**src/rtl/markov_note_generator.sv**
```systemverilog
// Markov note generator: walks a transition table and emits count-weighted random notes.
// Each note needs a SUM scan, a rejection-sampled DRAW, a SELECT rescan, and an EMIT handshake.
module markov_note_generator #(
    parameter int          NOTE_W    = 7,
    parameter int          CNT_W     = 8,
    parameter int          ADDR_W    = 6,
    parameter int          LEN_W     = 8,
    parameter logic [15:0] LFSR_SEED = 16'hACE1
) (
    input  logic              clk,
    input  logic              reset,
    input  logic              start,
    input  logic [NOTE_W-1:0] seed_note,
    input  logic [LEN_W-1:0]  length,
    input  logic [ADDR_W:0]   tbl_len,
    output logic              tbl_rd_en,
    output logic [ADDR_W-1:0] tbl_addr,
    input  logic [NOTE_W-1:0] tbl_prev,
    input  logic [NOTE_W-1:0] tbl_next,
    input  logic [CNT_W-1:0]  tbl_count,
    output logic [NOTE_W-1:0] note_out,
    output logic              note_valid,
    input  logic              note_ready,
    output logic              busy,
    output logic              done,
    output logic              dead_end
);
    localparam int          SUM_W = CNT_W + ADDR_W;
    localparam logic [15:0] SEED  = (LFSR_SEED == 16'h0000) ? 16'h0001 : LFSR_SEED;

    typedef enum logic [2:0] {S_IDLE, S_SUM, S_DRAW, S_SELECT, S_EMIT, S_FINISH} state_t;
    state_t r_state, w_state_nx;

    logic [15:0]       r_lfsr;
    logic [NOTE_W-1:0] r_cur, r_nxt;
    logic [LEN_W-1:0]  r_rem;
    logic [ADDR_W:0]   r_tbl_len, r_addr;
    logic              r_vld, r_busy, r_dead;
    logic [SUM_W-1:0]  r_sum, r_r;

    logic              w_scan_issue, w_match, w_accept, w_hit;
    logic [SUM_W-1:0]  w_cnt, w_sum_nx, w_mask, w_draw;

    assign w_scan_issue = (r_addr < r_tbl_len);
    assign w_match      = r_vld && (tbl_prev == r_cur);
    assign w_cnt        = SUM_W'(tbl_count);
    assign w_sum_nx     = r_sum + (w_match ? w_cnt : '0);
    assign w_draw       = r_lfsr[SUM_W-1:0] & w_mask;
    assign w_accept     = (w_draw < r_sum);
    assign w_hit        = (r_state == S_SELECT) && w_match && (r_r < w_cnt);

    // Smear total-1 rightwards so the mask is the smallest all-ones value covering it.
    always_comb begin
        w_mask = r_sum - SUM_W'(1);
        for (int unsigned i = 1; i < SUM_W; i = i * 2) begin
            w_mask = w_mask | (w_mask >> i);
        end
    end

    always_ff @(posedge clk or negedge reset) begin
        if (!reset) r_state <= S_IDLE;
        else        r_state <= w_state_nx;
    end

    always_comb begin
        w_state_nx = r_state;
        case (r_state)
            S_IDLE:   if (start) w_state_nx = (length == '0) ? S_FINISH : S_SUM;
            S_SUM:    if (!w_scan_issue) w_state_nx = (w_sum_nx == '0) ? S_FINISH : S_DRAW;
            S_DRAW:   if (w_accept) w_state_nx = S_SELECT;
            S_SELECT: begin
                if (w_hit)              w_state_nx = S_EMIT;
                else if (!w_scan_issue) w_state_nx = S_FINISH;
            end
            S_EMIT:   if (note_ready) w_state_nx = (r_rem == LEN_W'(1)) ? S_FINISH : S_SUM;
            S_FINISH: w_state_nx = S_IDLE;
            default:  w_state_nx = S_IDLE;
        endcase
    end

    always_comb begin
        tbl_rd_en  = 1'b0;
        note_valid = 1'b0;
        done       = 1'b0;
        case (r_state)
            S_SUM, S_SELECT: tbl_rd_en  = w_scan_issue;
            S_EMIT:          note_valid = 1'b1;
            S_FINISH:        done       = 1'b1;
            default:         ;
        endcase
    end

    assign tbl_addr = r_addr[ADDR_W-1:0];
    assign note_out = r_nxt;
    assign busy     = r_busy;
    assign dead_end = r_dead;

    always_ff @(posedge clk or negedge reset) begin
        if (!reset) begin
            r_lfsr    <= SEED;
            r_cur     <= '0;
            r_nxt     <= '0;
            r_rem     <= '0;
            r_tbl_len <= '0;
            r_addr    <= '0;
            r_vld     <= 1'b0;
            r_busy    <= 1'b0;
            r_dead    <= 1'b0;
            r_sum     <= '0;
            r_r       <= '0;
        end else begin
            r_lfsr <= {1'b0, r_lfsr[15:1]} ^ (r_lfsr[0] ? 16'hB400 : 16'h0000);
            r_vld  <= tbl_rd_en;
            if (tbl_rd_en) r_addr <= r_addr + 1'b1;
            case (r_state)
                S_IDLE: if (start) begin
                    r_cur     <= seed_note;
                    r_rem     <= length;
                    r_tbl_len <= tbl_len;
                    r_dead    <= 1'b0;
                    r_busy    <= 1'b1;
                    r_addr    <= '0;
                    r_sum     <= '0;
                end
                S_SUM: begin
                    r_sum <= w_sum_nx;
                    if (!w_scan_issue && w_sum_nx == '0) r_dead <= 1'b1;
                end
                S_DRAW: if (w_accept) begin
                    r_r    <= w_draw;
                    r_addr <= '0;
                end
                S_SELECT: begin
                    if (w_hit)        r_nxt <= tbl_next;
                    else if (w_match) r_r   <= r_r - w_cnt;
                    if (!w_hit && !w_scan_issue) r_dead <= 1'b1;
                end
                S_EMIT: if (note_ready) begin
                    r_cur  <= r_nxt;
                    r_rem  <= r_rem - 1'b1;
                    r_addr <= '0;
                    r_sum  <= '0;
                end
                S_FINISH: r_busy <= 1'b0;
                default:  ;
            endcase
        end
    end
endmodule

```
**config.mk**
```make
export PLATFORM = asap7
export DESIGN_NAME = markov_note_generator
export DESIGN_NICKNAME = d
export VERILOG_FILES = /design/src/rtl/markov_note_generator.sv
export SDC_FILE = /design/constraint.sdc
export NUM_CORES = 1
export LEC_CHECK = 0
export BUFFER_PORTS_ARGS = -buffer_cell BUFx2_ASAP7_75t_R
export CORE_ASPECT_RATIO = 0.7
export CORE_MARGIN = 1
export CORE_UTILIZATION = 56
export CORNER = BC
export CTS_BUF_LIST = BUFx4_ASAP7_75t_R
export CTS_CLUSTER_SIZE = 16
export DETAILED_ROUTE_END_ITERATION = 16
export PLACE_DENSITY = 0.9
export SLEW_MARGIN = 20
export SYNTH_ARGS = -nofsm -noshare
export SYNTH_HDL_FRONTEND = slang
export SYNTH_SLANG_ARGS = --single-unit
```
**constraint.sdc**
```tcl
# times in ps, capacitances in fF
create_clock -name clk -period 420 [get_ports clk]
set_input_delay 84 -clock clk [delete_from_list [all_inputs] [get_ports clk]]
set_output_delay 84 -clock clk [all_outputs]
set_load 2 [all_outputs]
```
==> results by group, run 1 <==
Outcome
  • Status: finished clean

Synth
  • Yosys top cell by area: DFFASRHQNx1
  • Synthesized instance count: 752
  • Largest cells by area after synthesis: DFFASRHQNx1 32%, XNOR2x2 6.4%, AO21x1 6.2%
  • Unique masters post-synth: 50
  • Yosys reg bits: between 80 and 90
  • Synth top area share: 32.4%
  • Mean Syn Cell Area: between 0.1 and 0.15 um2
  • Dominant synthesized flop cell: DFFASRHQNx1
  • Yosys warnings: 1
  • Asr flop ratio synth: 100%
  • Seq/Total Area, Yosys: about a third
  • Synthesized cell area: between 100 and 150 um2

Global routing
  • Grt total ovfl: 0
  • GRT Overall Usage: between 10% and 20%
  • Global-route wire length before repair: roughly 3400 um
  • Pin count of the biggest net entering global routing: 48
  • Vias in the first global route: ~7.0k

Clock tree
  • CTS max path bufs: 2
  • Worst skew pair latency: roughly 51 ps
  • CTS Sinks: 86
  • Clk pin slew, worst setup/hold paths: about 21 ps
  • CTS tree: built
  • TritonCTS Buffers: 9
  • CTS H-tree lvls: 3
  • Setup Fix Bufs, Post-CTS: 0
  • Clock root buffer: BUFx4
  • CTS Hold Bufs: 0
  • Resized Gates After CTS: 0

Setup path
  • Most used cell, CP: AOI21x1
  • WP data required: ~460 ps
  • Crit path DAT: 446 ps
  • CP Max Fanout: 18
  • Type of origin of the critical path: flip-flop
  • RR Startpoint: r_sum[7]
  • Slowest cell on crit path: DFFASRHQNx1
  • Reg2reg end: r_r[3]
  • Slowest Stage Delay on Critical Path: around 50 ps
  • CP Class: flip-flop to flip-flop
  • R2R setup slack: ~11 ps
  • Crit path launch: r_sum[7]
  • Crit. End Element: flip-flop
  • Crit path capture: r_r[3]
  • Reg2Reg Depth: 12
  • Critical path cell sequence: AND5x1 > NAND3x1 > OAI21x1 > AND3x1 > AOI21x1 > XNOR2x2 > OR5x1 > AO21x2 > AO21x1 > BUFx6f > OA211x2 > AOI21x1

Finish
  • Post-layout util: between 60% and 70%
  • # fillers: around 890
  • Fin cells: 975
  • Storage element area: around 33 um2
  • Ant. Diodes: 0
  • Area Overhead vs Synth: 10.6%
  • Design Area, Final: 111 um2
  • Area of the multi-input gates: ~59 um2
  • Most frequent cells in the layout: 86 x DFFASRHQNx1, 86 x TIEHIx1, 84 x INVx1
  • Nets@finish: between 900 and 1k
  • Fraction of layout cells with a size suffix above 1: 33.4%

Floorplanning
  • Initial core utilization: between 50 and 60%
  • Die Wd: 18.0 um
  • Die extent in y: between 10 and 15 um
  • Ports: 66
  • Core Box Area: approximately 180 um2
  • Row cnt: 41
  • Die ar.: 238 um2

Detailed routing
  • Final Routed Wirelength: approximately 2200 um
  • DR iter-0 viols: roughly 280
  • Post-DRT Antenna Nets: 0
  • DR vias/cell: 8.09
  • WL/cell: between 2 and 2.5 um
  • TritonRoute pass-1 iters: 4
  • Via count of the routed design: around 7.9k
  • DRC Markers: 0

Placed design
  • Area after DPL: between 100 and 150 um2
  • Setup WS pre-CTS: -1.73 ps
  • Gpl congestion: about 0.62
  • Detailed placer's ending HPWL: ~1600 um
  • Port bufs: 65
  • DP Cell Count: around 960

Hold path
  • Hold_sp: r_lfsr[15]
  • Hold WC Path Type: flip-flop to flip-flop

Timing
  • Final setup TNS: 0 ps
  • RSZ-0062 raised after global routing: false
  • Final clock skew: 4.46 ps
  • Fmax: around 2400 MHz
  • Max-slew headroom: between 50% and 60%
  • Setup Viol. Count Final: 0
  • Fin crit period: between 400 and 500 ps
  • Final period util: roughly 97%
  • Hold Vio Cnt, Final: 0
  • Worst-Margin Slew: approximately 150 ps
  • Slew Viols, Final: 0
  • Setup ws final: 10.7 ps

Power
  • Leak pwr: ~64 nW
  • Power per cell area: approximately 16,000 nW/um2
  • Clock Power Share: 10.9%
  • Switch Pwr: ~0.0008 W
  • Cell Int Power: 0.000962 W
  • Sequential share of power: a little under a third
  • Combinational fraction of design power: 58.9%
  • Switching Share: 44.8%
  • Peak VDD IR: 0.00603 V

Job
  • Max cap viols: 0
[Yosys cell counts (4+ instances only)]
library cell  instances
DFFASRHQNx1          86
INVx1                85
AO21x1               71
AND3x1               49
XNOR2x2              40
BUFx2                38
NAND2x1              37
OA21x2               36
AOI21x1              35
AND2x2               28
OAI21x1              24
AND4x1               22
OR3x1                22
OA211x2              19
NOR2x1               14
AOI22x1              12
MAJx2                12
XOR2x2               12
OR4x1                11
AO32x1               10
BUFx6f               10
AND5x1                8
OR2x2                 8
AO221x1               5
AO31x2                5
OAI22x1               5
AOI211x1              4
FAx1                  4
[power by group through the flow]
stage / logic (W) / clock network [W] / registers, W
2_1_floorplan: 0.000938 / 0 / 0.000506
3_3_place_gp: 0.00100 / 0 / 0.000532
3_5_place_dp: 0.00101 / 0 / 0.000533
4_1_cts: 0.00102 / 0.000191 / 0.000526
5_1_grt: 0.00106 / 0.000200 / 0.000534
6_report: 0.00103 / 0.000190 / 0.000527
[registers in the layout, indices dropped and copies added, names as in the netlist]
register,count
busy,1
dead_end,1
note_out,7
r_addr,7
r_cur,7
r_lfsr,16
r_r,14
r_rem,8
r_state,3
r_sum,14
r_tbl_len,7
r_vld,1
[per-layer routing]
layer  up-vias  track usage [%]  part of all wire (%)  routed length, um
M7           -                0                     0                  0
M6           0                0                     0                  0
M5           0             2.33                   2.5                 53
M4          70             2.99                    15                332
M3         750             20.5                    47               1020
M2        4241             28.5                    35                758
M1        2824                -                     -                  -
[worst min path at each step]
stage | to | slack (ps) | cells past startpoint
2_1_floorplan | r_lfsr[14] | 31 | 1
3_3_place_gp | r_lfsr[14] | 32 | 1
3_5_place_dp | r_lfsr[14] | 32 | 1
4_1_cts | r_lfsr[14] | 32 | 1
5_1_grt | r_lfsr[14] | 33 | 1
6_report | r_lfsr[14] | 31 | 1
[cell type report]
type                    count  share of cell area, %
clock buffers               9                  0.826
clock inverters             7                  0.996
inverters                  85                   3.36
multi-input cells         524                   53.2
flip-flops and latches     86                   29.3
well taps                  82                   2.15
tie cells                  86                   3.38
repair buffers             96                   6.80
[cells by family (layout without fill, tap and decap cells)]
logic type | Yosys count | count (layout) | share of synthesized area, %
AO/OA/AOI/OAI | 245 | 245 | 28.2
XOR/XNOR | 53 | 53 | 8.47
adder cells (fa/ha/maj) | 17 | 17 | 2.52
buffers and inverters | 141 | 197 | 9.04
flip-flops | 86 | 86 | 32.4
other | 1 | 86 | 0.0435
AND/OR/NAND/NOR | 209 | 209 | 19.3
[worst max-delay path, delay by kind of cell, from the launching register on]
family / cells / cell delay [ps]
buffers and inverters: 1 / 20
AO/OA/AOI/OAI: 6 / 149
AND/OR/NAND/NOR: 4 / 146
flip-flops: 1 / 50
XOR/XNOR: 1 / 21
[through the flow]
step | hold slack, ps | power (W)
6_report | 31.5 | 0.00174
5_1_grt | 33.2 | 0.00180
4_1_cts | 31.8 | 0.00173
3_5_place_dp | 31.7 | 0.00155
3_3_place_gp | 31.8 | 0.00153
2_1_floorplan | 30.8 | 0.00144
Note: power is estimated with default switching activity, not from simulation.
==> inputs of run 2 (changes only) <==
--- a/config.mk
+++ b/config.mk
@@ -8,12 +8,11 @@
 export BUFFER_PORTS_ARGS = -buffer_cell BUFx2_ASAP7_75t_R
 export CORE_ASPECT_RATIO = 0.7
 export CORE_MARGIN = 1
-export CORE_UTILIZATION = 56
+export CORE_UTILIZATION = 55
 export CORNER = BC
-export CTS_BUF_LIST = BUFx4_ASAP7_75t_R
 export CTS_CLUSTER_SIZE = 16
 export DETAILED_ROUTE_END_ITERATION = 16
-export PLACE_DENSITY = 0.9
+export PLACE_DENSITY = 0.89
 export SLEW_MARGIN = 20
 export SYNTH_ARGS = -nofsm -noshare
 export SYNTH_HDL_FRONTEND = slang
==> results by group, run 2 (same netlist as run 1, synthesis figures left out) <==
Outcome
  • Status: finished clean

Clock tree
  • CTS max path bufs: 2
  • Worst skew pair latency: roughly 50 ps
  • CTS tree: built
  • Setup Fix Bufs, Post-CTS: 0
  • Clock root buffer: BUFx4
  • Resized Gates After CTS: 0
  • TritonCTS Buffers: 9
  • CTS H-tree lvls: 3
  • Clk pin slew, worst setup/hold paths: around 21 ps
  • CTS Sinks: 86
  • CTS Hold Bufs: 0

Global routing
  • Vias in the first global route: approximately 6.9k
  • GRT Overall Usage: 10.6%
  • Grt total ovfl: 0
  • Global-route wire length before repair: between 3000 and 4000 um
  • Pin count of the biggest net entering global routing: 45

Setup path
  • CP Class: flip-flop to flip-flop
  • CP Depth: 13
  • Type of origin of the critical path: flip-flop
  • Crit. End Element: flip-flop
  • Most used cell, CP: AOI21x1
  • R2R setup slack: between 7 and 8 ps
  • Slowest cell on crit path: AND3x1
  • Buf+Inv Stages, Crit Path: 2
  • Crit path DAT: around 450 ps
  • Delay-heaviest family, CP: compound AO/OA/AOI/OAI gates
  • WP data required: roughly 460 ps
  • Critical path cell sequence: AND4x1 > BUFx3 > NAND3x1 > OAI21x1 > AND3x1 > AOI21x1 > XNOR2x2 > OR5x1 > AO21x2 > AO21x1 > BUFx6f > OA211x2 > AOI21x1
  • Slowest Stage Delay on Critical Path: around 46 ps
  • CP Max Fanout: 15
  • Reg2Reg Depth: 13

Timing
  • Max-slew headroom: between 40% and 50%
  • Final period util: just under 100%
  • Fin crit period: between 400 and 500 ps
  • Setup Viol. Count Final: 0
  • Final setup TNS: 0 ps
  • Hold Vio Cnt, Final: 0
  • Slew Viols, Final: 0
  • Worst-Margin Slew: ~180 ps
  • Final clock skew: about 4.2 ps
  • Fmax: 2420 MHz
  • RSZ-0062 raised after global routing: false

Detailed routing
  • DRC Markers: 0
  • Via count of the routed design: 7,734
  • DR top layer: M5
  • DR vias/cell: 7.93
  • M2 Routed Length: approximately 750 um
  • Post-DRT Antenna Nets: 0
  • WL/cell: roughly 2.1 um
  • DR WL M4: 335 um
  • TritonRoute pass-1 iters: 4
  • M3 WL post-DR: 952 um
  • Final Routed Wirelength: 2100 um
  • DR iter-0 viols: roughly 170

Power
  • Sequential share of power: between 30 and 40%
  • Switch Pwr: about 0.00076 W
  • Power per cell area: about 16,000 nW/um2
  • Clock Power Share: about a tenth
  • Total power draw: approximately 0.0017 W
  • Cell Int Power: slightly below 0.001 W
  • Leak pwr: 63.7 nW
  • Peak VDD IR: 0.00666 V
  • Combinational fraction of design power: roughly 60%
  • Switching Share: 44.3%

Floorplanning
  • Core Box Area: about 180 um2
  • Initial core utilization: 56.4%
  • Row cnt: 41
  • Die extent in y: about 13 um
  • Die Wd: 18.2 um
  • Die ar.: 242 um2
  • Ports: 66

Job
  • Max cap viols: 0

Finish
  • Max reg flops: 16
  • Ant. Diodes: 0
  • Most frequent cells in the layout: 86 x DFFASRHQNx1, 86 x TIEHIx1, 84 x INVx1
  • Fraction of layout cells with a size suffix above 1: 33.4%
  • Biggest register: r_lfsr
  • # fillers: between 800 and 900
  • Top Registers: r_lfsr: 16 flops, r_r: 14 flops, r_sum: 14 flops
  • Fin cells: slightly below 1k
  • Nets@finish: approximately 940
  • Area Overhead vs Synth: 10.2%

Placed design
  • Port bufs: 65
  • DP Cell Count: 960
  • Detailed placer's ending HPWL: 1610 um
  • Gpl congestion: between 0.6 and 0.7

Hold path
  • Hold WC Path Type: flip-flop to flip-flop
  • Hold path cells: 1
run 2: layout make-up:
cell class                 count  area, um2  share of cell area, %
timing repair buffer          97       7.65                   6.91
clock buffer                   9      0.919                  0.829
tie                           86       3.76                   3.40
sequential                    86       32.6                   29.4
tap                           82       2.39                   2.16
inverter                      85       3.73                   3.37
clock inverter                 6      0.554                  0.500
multi-input combinational    524       59.1                   53.4
run 2: power groups by stage:
| stage | sequential [W] | clock [W] | combinational [W] |
|---|---|---|---|
| 2_1_floorplan | 0.000506 | 0 | 0.000938 |
| 3_3_place_gp | 0.000527 | 0 | 0.00101 |
| 3_5_place_dp | 0.000528 | 0 | 0.00102 |
| 4_1_cts | 0.000521 | 0.000179 | 0.00102 |
| 5_1_grt | 0.000529 | 0.000188 | 0.00107 |
| 6_report | 0.000521 | 0.000177 | 0.00103 |
run 2: routing by layer:
metal	up-vias	GRT usage, %
M1	2825	-
M2	4172	27.1
M3	655	19.5
M4	82	3.02
M5	0	2.53
M6	0	0
M7	-	0
run 2: worst paths after layout:
check | endpoint | startpoint
max | r_r[3] | r_sum[0]
max reg2reg | r_r[3] | r_sum[0]
min in group asynchronous | r_lfsr[14] | reset
min | r_lfsr[14] | r_lfsr[15]
max in group asynchronous | r_cur[4] | reset
min reg2reg | r_lfsr[14] | r_lfsr[15]
run 2: per-stage QoR:
stage / worst slack [ps] / util [%] / hold slack [ps] / area [um2]
4_1_cts: 16.5 / 62.2 / 32.3 / 111
6_report: 7.21 / 62.2 / 31.9 / 111
3_3_place_gp: 4.06 / 61.3 / 31.5 / 109
2_1_floorplan: 0.987 / - / 30.8 / 105
5_1_grt: 1.09 / 62.2 / 33.0 / 111
3_5_place_dp: -1.07 / 61.3 / 32.1 / 109
